`config.mk`:
```
export PLATFORM = ihp-sg13g2
export DESIGN_NAME = decode_stage_flat
export DESIGN_NICKNAME = d
export VERILOG_FILES = /design/src/rtl/decode_stage_if.sv /design/src/rtl/decode_stage.sv /design/src/flat_wrapper.sv
export SDC_FILE = /design/constraint.sdc
export NUM_CORES = 1
export LEC_CHECK = 0
export CORE_UTILIZATION = 60
export CTS_CLUSTER_SIZE = 8
export DETAILED_ROUTE_END_ITERATION = 6
export DONT_BUFFER_PORTS = 1
export PLACE_DENSITY = 0.8
export SYNTH_ARGS = -nofsm -noshare
export SYNTH_HDL_FRONTEND = slang
export SYNTH_SLANG_ARGS = --single-unit
```
`constraint.sdc`:
```
create_clock -name clk -period 1.6 [get_ports clk]
set_input_delay 0.32 -clock clk [delete_from_list [all_inputs] [get_ports clk]]
set_output_delay 0.32 -clock clk [all_outputs]
set_load 0.005 [all_outputs]
```
`src/rtl/decode_stage_if.sv`:
```
// Handshake bundle around the decode stage: fetch-side request, decoded-bundle response and flush.
// The master modport is the environment (fetch plus consumer); the slave modport is the stage.
interface decode_stage_if #(
  parameter int XLEN = 32,
  parameter int PC_W = 32
);
  logic            flush;
  logic            in_valid;
  logic            in_ready;
  logic [31:0]     in_instr;
  logic [PC_W-1:0] in_pc;
  logic            out_valid;
  logic            out_ready;
  logic [PC_W-1:0] out_pc;
  logic [3:0]      alucontrol;
  logic            reg_write;
  logic            mem_write;
  logic [1:0]      result_src;
  logic            alu_src_imm;
  logic [XLEN-1:0] imm;
  logic [4:0]      rd;
  logic [4:0]      rs1;
  logic [4:0]      rs2;
  logic            is_branch;
  logic            is_jump;
  logic            illegal;

  modport master (
    output flush, in_valid, in_instr, in_pc, out_ready,
    input  in_ready, out_valid, out_pc, alucontrol, reg_write, mem_write,
           result_src, alu_src_imm, imm, rd, rs1, rs2, is_branch, is_jump, illegal
  );

  modport slave (
    input  flush, in_valid, in_instr, in_pc, out_ready,
    output in_ready, out_valid, out_pc, alucontrol, reg_write, mem_write,
           result_src, alu_src_imm, imm, rd, rs1, rs2, is_branch, is_jump, illegal
  );
endinterface

```
`src/rtl/decode_stage.sv`:
```
// Registered RV32I/RV64I decode stage with valid/ready on both sides, optional skid entry and flush.
// Instructions are decoded combinationally on entry; the output register and skid entry hold decoded bundles.
module decode_stage #(
  parameter int XLEN = 32,
  parameter int PC_W = 32,
  parameter int SKID = 1
) (
  input logic           clk,
  input logic           rst,
  decode_stage_if.slave bus
);

  localparam logic [6:0] OP_R      = 7'b0110011;
  localparam logic [6:0] OP_I      = 7'b0010011;
  localparam logic [6:0] OP_LOAD   = 7'b0000011;
  localparam logic [6:0] OP_STORE  = 7'b0100011;
  localparam logic [6:0] OP_BRANCH = 7'b1100011;
  localparam logic [6:0] OP_JAL    = 7'b1101111;
  localparam logic [6:0] OP_JALR   = 7'b1100111;
  localparam logic [6:0] OP_LUI    = 7'b0110111;
  localparam logic [6:0] OP_AUIPC  = 7'b0010111;

  localparam logic [3:0] ALU_ADD  = 4'd0;
  localparam logic [3:0] ALU_SUB  = 4'd1;
  localparam logic [3:0] ALU_AND  = 4'd2;
  localparam logic [3:0] ALU_OR   = 4'd3;
  localparam logic [3:0] ALU_XOR  = 4'd4;
  localparam logic [3:0] ALU_SLL  = 4'd5;
  localparam logic [3:0] ALU_SRL  = 4'd6;
  localparam logic [3:0] ALU_SRA  = 4'd7;
  localparam logic [3:0] ALU_SLTU = 4'd8;
  localparam logic [3:0] ALU_SLT  = 4'd9;

  typedef struct packed {
    logic [PC_W-1:0] pc;
    logic [3:0]      alucontrol;
    logic            reg_write;
    logic            mem_write;
    logic [1:0]      result_src;
    logic            alu_src_imm;
    logic [XLEN-1:0] imm;
    logic [4:0]      rd;
    logic [4:0]      rs1;
    logic [4:0]      rs2;
    logic            is_branch;
    logic            is_jump;
    logic            illegal;
  } dec_t;

  function automatic logic signed [XLEN-1:0] sext32(input logic [31:0] v);
    logic signed [XLEN-1:0] r;
    r       = {XLEN{v[31]}};
    r[31:0] = v;
    return r;
  endfunction

  function automatic logic [3:0] alu_code(input logic [2:0] f3, input logic b30, input logic is_r);
    logic [3:0] c;
    case (f3)
      3'b000:  c = (is_r && b30) ? ALU_SUB : ALU_ADD;
      3'b111:  c = ALU_AND;
      3'b110:  c = ALU_OR;
      3'b100:  c = ALU_XOR;
      3'b001:  c = ALU_SLL;
      3'b101:  c = b30 ? ALU_SRA : ALU_SRL;
      3'b011:  c = ALU_SLTU;
      default: c = ALU_SLT;
    endcase
    return c;
  endfunction

  function automatic dec_t decode(input logic [31:0] i, input logic [PC_W-1:0] pc);
    dec_t                   d;
    logic [2:0]             f3;
    logic signed [XLEN-1:0] imm_i, imm_s, imm_b, imm_j, imm_u;
    logic [XLEN-1:0]        shamt;
    f3    = i[14:12];
    imm_i = sext32({{20{i[31]}}, i[31:20]});
    imm_s = sext32({{20{i[31]}}, i[31:25], i[11:7]});
    imm_b = sext32({{19{i[31]}}, i[31], i[7], i[30:25], i[11:8], 1'b0});
    imm_j = sext32({{11{i[31]}}, i[31], i[19:12], i[20], i[30:21], 1'b0});
    imm_u = sext32({i[31:12], 12'b0});
    // Shift-immediates carry only the shift amount; RV64 widens it to six bits.
    shamt = '0;
    if (XLEN == 64) shamt[5:0] = i[25:20];
    else            shamt[4:0] = i[24:20];
    d     = '0;
    d.pc  = pc;
    d.rd  = i[11:7];
    d.rs1 = i[19:15];
    d.rs2 = i[24:20];
    case (i[6:0])
      OP_R: begin
        d.reg_write  = 1'b1;
        d.alucontrol = alu_code(f3, i[30], 1'b1);
      end
      OP_I: begin
        d.reg_write   = 1'b1;
        d.alu_src_imm = 1'b1;
        d.alucontrol  = alu_code(f3, i[30], 1'b0);
        d.imm         = (f3 == 3'b001 || f3 == 3'b101) ? shamt : imm_i;
      end
      OP_LOAD: begin
        d.reg_write   = 1'b1;
        d.result_src  = 2'b01;
        d.alu_src_imm = 1'b1;
        d.imm         = imm_i;
      end
      OP_STORE: begin
        d.mem_write   = 1'b1;
        d.alu_src_imm = 1'b1;
        d.imm         = imm_s;
      end
      OP_BRANCH: begin
        d.imm = imm_b;
        case (f3)
          3'b000:  d.alucontrol = 4'd0;
          3'b001:  d.alucontrol = 4'd1;
          3'b100:  d.alucontrol = 4'd2;
          3'b101:  d.alucontrol = 4'd3;
          3'b110:  d.alucontrol = 4'd4;
          3'b111:  d.alucontrol = 4'd5;
          default: d.illegal    = 1'b1;
        endcase
        d.is_branch = !d.illegal;
      end
      OP_JAL: begin
        d.reg_write  = 1'b1;
        d.result_src = 2'b10;
        d.is_jump    = 1'b1;
        d.imm        = imm_j;
      end
      OP_JALR: begin
        d.reg_write   = 1'b1;
        d.result_src  = 2'b10;
        d.is_jump     = 1'b1;
        d.alu_src_imm = 1'b1;
        d.imm         = imm_i;
      end
      OP_LUI: begin
        d.reg_write  = 1'b1;
        d.result_src = 2'b11;
        d.imm        = imm_u;
      end
      OP_AUIPC: begin
        d.reg_write   = 1'b1;
        d.alu_src_imm = 1'b1;
        d.imm         = imm_u;
      end
      default: d.illegal = 1'b1;
    endcase
    return d;
  endfunction

  dec_t in_dec;
  dec_t out_d, out_q;
  dec_t skid_d, skid_q;
  logic out_vld_d, out_vld_q;
  logic skid_vld_d, skid_vld_q;
  logic in_ready_d, in_ready_q;
  logic in_ready;
  logic accept;

  assign in_dec   = decode(bus.in_instr, bus.in_pc);
  assign in_ready = (SKID != 0) ? in_ready_q : (!out_vld_q || bus.out_ready);
  assign accept   = bus.in_valid && in_ready && !bus.flush;

  always_comb begin
    out_d      = out_q;
    skid_d     = skid_q;
    out_vld_d  = out_vld_q;
    skid_vld_d = skid_vld_q;
    if (bus.flush) begin
      out_vld_d  = 1'b0;
      skid_vld_d = 1'b0;
    end else if (!out_vld_q || bus.out_ready) begin
      // Output slot frees this edge: the older skid entry goes first to keep order.
      if (skid_vld_q) begin
        out_d      = skid_q;
        out_vld_d  = 1'b1;
        skid_vld_d = accept;
        if (accept) skid_d = in_dec;
      end else begin
        out_vld_d = accept;
        if (accept) out_d = in_dec;
      end
    end else if (accept && SKID != 0) begin
      skid_d     = in_dec;
      skid_vld_d = 1'b1;
    end
    in_ready_d = !skid_vld_d;
  end

  // Stage boundary: output register and skid entry.
  always_ff @(posedge clk) begin
    if (rst) begin
      out_q      <= '0;
      skid_q     <= '0;
      out_vld_q  <= 1'b0;
      skid_vld_q <= 1'b0;
      in_ready_q <= 1'b1;
    end else begin
      out_q      <= out_d;
      skid_q     <= skid_d;
      out_vld_q  <= out_vld_d;
      skid_vld_q <= skid_vld_d;
      in_ready_q <= in_ready_d;
    end
  end

  assign bus.in_ready    = in_ready;
  assign bus.out_valid   = out_vld_q;
  assign bus.out_pc      = out_q.pc;
  assign bus.alucontrol  = out_q.alucontrol;
  assign bus.reg_write   = out_q.reg_write;
  assign bus.mem_write   = out_q.mem_write;
  assign bus.result_src  = out_q.result_src;
  assign bus.alu_src_imm = out_q.alu_src_imm;
  assign bus.imm         = out_q.imm;
  assign bus.rd          = out_q.rd;
  assign bus.rs1         = out_q.rs1;
  assign bus.rs2         = out_q.rs2;
  assign bus.is_branch   = out_q.is_branch;
  assign bus.is_jump     = out_q.is_jump;
  assign bus.illegal     = out_q.illegal;

endmodule

```
`src/flat_wrapper.sv`:
```
// flat-port wrapper written by rule: the top's interface ports become plain ports
module decode_stage_flat 
#(
  parameter int XLEN = 32,
  parameter int PC_W = 32,
  parameter int SKID = 1
)
  (clk, rst, bus_flush, bus_in_valid, bus_in_instr, bus_in_pc, bus_out_ready, bus_in_ready, bus_out_valid, bus_out_pc, bus_alucontrol, bus_reg_write, bus_mem_write, bus_result_src, bus_alu_src_imm, bus_imm, bus_rd, bus_rs1, bus_rs2, bus_is_branch, bus_is_jump, bus_illegal);
  decode_stage_if #(.XLEN(XLEN), .PC_W(PC_W)) bus_i ();
  input logic clk;
  input logic rst;
  input wire logic [$bits(bus_i.flush)-1:0] bus_flush;
  input wire logic [$bits(bus_i.in_valid)-1:0] bus_in_valid;
  input wire logic [$bits(bus_i.in_instr)-1:0] bus_in_instr;
  input wire logic [$bits(bus_i.in_pc)-1:0] bus_in_pc;
  input wire logic [$bits(bus_i.out_ready)-1:0] bus_out_ready;
  output wire logic [$bits(bus_i.in_ready)-1:0] bus_in_ready;
  output wire logic [$bits(bus_i.out_valid)-1:0] bus_out_valid;
  output wire logic [$bits(bus_i.out_pc)-1:0] bus_out_pc;
  output wire logic [$bits(bus_i.alucontrol)-1:0] bus_alucontrol;
  output wire logic [$bits(bus_i.reg_write)-1:0] bus_reg_write;
  output wire logic [$bits(bus_i.mem_write)-1:0] bus_mem_write;
  output wire logic [$bits(bus_i.result_src)-1:0] bus_result_src;
  output wire logic [$bits(bus_i.alu_src_imm)-1:0] bus_alu_src_imm;
  output wire logic [$bits(bus_i.imm)-1:0] bus_imm;
  output wire logic [$bits(bus_i.rd)-1:0] bus_rd;
  output wire logic [$bits(bus_i.rs1)-1:0] bus_rs1;
  output wire logic [$bits(bus_i.rs2)-1:0] bus_rs2;
  output wire logic [$bits(bus_i.is_branch)-1:0] bus_is_branch;
  output wire logic [$bits(bus_i.is_jump)-1:0] bus_is_jump;
  output wire logic [$bits(bus_i.illegal)-1:0] bus_illegal;
  assign bus_i.flush = bus_flush;
  assign bus_i.in_valid = bus_in_valid;
  assign bus_i.in_instr = bus_in_instr;
  assign bus_i.in_pc = bus_in_pc;
  assign bus_i.out_ready = bus_out_ready;
  assign bus_in_ready = bus_i.in_ready;
  assign bus_out_valid = bus_i.out_valid;
  assign bus_out_pc = bus_i.out_pc;
  assign bus_alucontrol = bus_i.alucontrol;
  assign bus_reg_write = bus_i.reg_write;
  assign bus_mem_write = bus_i.mem_write;
  assign bus_result_src = bus_i.result_src;
  assign bus_alu_src_imm = bus_i.alu_src_imm;
  assign bus_imm = bus_i.imm;
  assign bus_rd = bus_i.rd;
  assign bus_rs1 = bus_i.rs1;
  assign bus_rs2 = bus_i.rs2;
  assign bus_is_branch = bus_i.is_branch;
  assign bus_is_jump = bus_i.is_jump;
  assign bus_illegal = bus_i.illegal;
  decode_stage #(.XLEN(XLEN), .PC_W(PC_W), .SKID(SKID)) u_core (.clk(clk), .rst(rst), .bus(bus_i));
endmodule
```
==> out/metrics.cfg <==
[grt]
antenna_found_initial = 0
grt_pass1_wl_um = 53700
grt_overflow = 0
grt_usage_pct = 11.2
grt_max_degree = 120
first_global_vias = 7748

[floorplan]
die_w_um = 203
die-height_um = 203
start_util_pct = 60.8
io_pins = 162
core_area_um2 = 27900
rows = 44
tap-cell-count = 0
dieArea_um2 = 41200

[synth]
synth_comb_area_leader = simple AND/OR/NAND/NOR gates
yosysUniqueCellTypes = 34
yosys.area_share.simple_pct = 19.9
synth.area.top_cells = dfrbpq_1, a21oi_1, nand2_1, nor2_1, o21ai_1
yosysTopAreaCellShare_pct = 53.5
yosysSeqAreaShare_pct = 53.5
synth_xor_area_share_pct = 0
synth_seq_cells = 185
synthTopCellsByCount = dfrbpq_1, nand2_1, a21oi_1
muxShareOfSynthArea_pct = 3.96
synth.avg_cell_area_um2 = 16.8
synth_top_area_cell = dfrbpq_1
netlist_instances = 1008
synth_most_common_cell = dfrbpq_1
synth-compound-area-share_pct = 16.1
syn_area_um2 = 16900
ys_warn_count = 1
synthFlopType = dfrbpq_1

[setup_path]
rrSetupSlack_ns = 0.19
path_max_fanout = 8
critPathMostFrequentCell = buf_2
worstPathRequired_ns = 1.83
worstSetupEndpoint = u_core.bus.out_pc[27]
critPathKind = reg -> reg
r2r_start = u_core.skid_vld_q
cp-end-kind = flop
arrival_ns = 1.64
worstRegToRegCells = 7
cp_slowest_cell = dfrbpq_1
crit_start = u_core.skid_vld_q
critPathMaxStageDelay_ns = 0.25
rr_endpoint = u_core.bus.out_pc[27]
critPathLaunchType = flop
path_cells = a21oi_1, or3_1, buf_2, buf_2, buf_1, nor2_1, nor3_1

[clocking]
clkLatencyLatePin_ns = 0.37
clkTransAtPathRegs_ns = 0.03
cts_tree = done
cts.sinks = 185
root_buffer = buf_8
clock_path_buffers = 3
cts_resized = 0
cts_buffers = 49
ctsHoldBuffers = 0
cts_max_level = 5
cts_setup_buffers = 0

[sta]
max_freq_ghz = 0.708
tns_ns = 0
hold_viol = 0
min_period_ns = 1.41
period_share_pct = 88.2
slew_headroom_pct = 88.2
slew_viol_final = 0
tightest_slew_ns = 0.295
drv_fanout = 1
fin_skew_ns = 0.00565
setup_violations = 0
rsz0062_at_grt = no

[routing]
routedWlPerCell_um = 27.3
route.metal4.wl_um = 1300
drtIter0Drc = 539
drc = 0
vias = 7567
metal3_length_um = 14800
via_per_inst = 6.02
ant_nets = 0
routed_wl_um = 34300
wl_metal2_um = 18200
first_pass_iters = 5

[power]
power.internal_mw = 9.57
p_leak_nw = 617
cellPowerDensity_nw_per_um2 = 578
p_comb_share_pct = 3.7
pwr-share-clk_pct = 38.9
vdd_drop_max_v = 0.0108
switching_power_mw = 1.78
sw_frac_of_total_pct = 15.7
pwr-share-seq_pct = 57.4

[place]
place_congestion = 0.526
place_area_um2 = 18100
io_buffers = 0
hpwl_um = 26300
place_inst = 1201

[run]
max_cap_viol_count = 0

[cells_and_area]
antenna_cells = 0
final_cells = 1257
fin_area_um2 = 19600
layout-drive-gt1-share_pct = 8.75
nets = 1321
syn_to_final_growth_pct = 16.0

[status]
status = complete, but fails checks
violations = max-fanout violations

[worst_hold_path]
worstHoldPathType = in -> reg

==> cell usage in the layout (no fill, tap or decap), types with 5 or more instances in the layout <==
cell        n
a21oi_1   137
a21oi_2    24
a22oi_1    31
and2_1     13
buf_1      77
buf_16     16
buf_2      20
buf_8      36
dfrbpq_1  185
inv_1      16
mux2_1     37
nand2_1   139
nand2b_1    8
nand3_1    23
nand3b_1    6
nand4_1     9
nor2_1    111
nor2b_1    23
nor3_1     46
nor3_2      5
o21ai_1    75
or2_1       6
tiehi     185
==> critical path: cells and delay by family, from the launching register on <==
family          cells  cell delay [ns]
buf+inv             3             0.49
simple gates        3             0.41
flops               1             0.25
compound gates      1             0.13
==> metrics by stage <==
stage | setup slack, ns | power, mW | util, % | hold slack, ns
floorplan | 0.387 | 6.91 | - | 0.272
detailed placement | 0.160 | 6.98 | 65.0 | 0.288
CTS | 0.189 | 11.4 | 70.5 | 0.0197
finish | 0.189 | 11.4 | 70.5 | 0.0102
global placement | 0.219 | 6.97 | 65.0 | 0.282
global route | 0.0800 | 11.7 | 70.5 | 0.0202
==> power by group through the flow <==
stage	combinational, mW	sequential [mW]	clock, mW
after floorplan	0.373	6.54	0
after detailed placement	0.404	6.58	0
after global placement	0.393	6.57	0
after global routing	0.474	6.53	4.65
after CTS	0.408	6.52	4.46
final	0.420	6.52	4.42
==> how the worst min path moves through the flow <==
stage                      startpoint                end  slack (ns)  cells past startpoint
floorplan           u_core.skid_q[49]  u_core.skid_q[49]        0.27                      2
global placement    u_core.skid_q[49]  u_core.skid_q[49]        0.28                      2
detailed placement   u_core.skid_q[0]   u_core.skid_q[0]        0.29                      2
CTS                  bus_in_instr[30]  u_core.skid_q[48]        0.02                      2
global route         bus_in_instr[30]  u_core.skid_q[48]        0.02                      2
finish                            rst  u_core.skid_q[65]        0.01                      1
==> cells by family after synthesis <==
| group | count (synthesis) |
|---|---|
| AND/OR/NAND/NOR | 405 |
| multiplexers | 37 |
| flip-flops | 185 |
| buffers and inverters | 104 |
| AO/OA/AOI/OAI | 276 |
| other | 1 |
==> registers in the layout (all words and copies together), names as in the netlist, 2 cells and up <==
| register | cells |
|---|---|
| u_core.bus.imm | 32 |
| u_core.skid_q | 91 |
| u_core.bus.rd | 5 |
| u_core.bus.rs1 | 5 |
| u_core.bus.alucontrol | 4 |
| u_core.bus.result_src | 2 |
| u_core.bus.rs2 | 5 |
| u_core.bus.out_pc | 32 |
==> routing by layer <==
metal   track usage (%)  vias up  share of wire (%)
Metal4            0.216        4                3.8
Metal3             16.9      225                 43
Metal1                -     3921                  -
Metal5                0        -              0.070
Metal2             29.1     3417                 53
==> final cells by class <==
class | instances | area (µm²)
multi-input combinational | 718 | 6780
clock inverter | 7 | 38.1
fill | 1305 | 8210
clock buffer | 49 | 1500
tie | 185 | 1340
sequential | 185 | 9060
timing repair buffer | 104 | 869
inverter | 9 | 49.0
No activity file was read; power rests on OpenSTA's default activity.
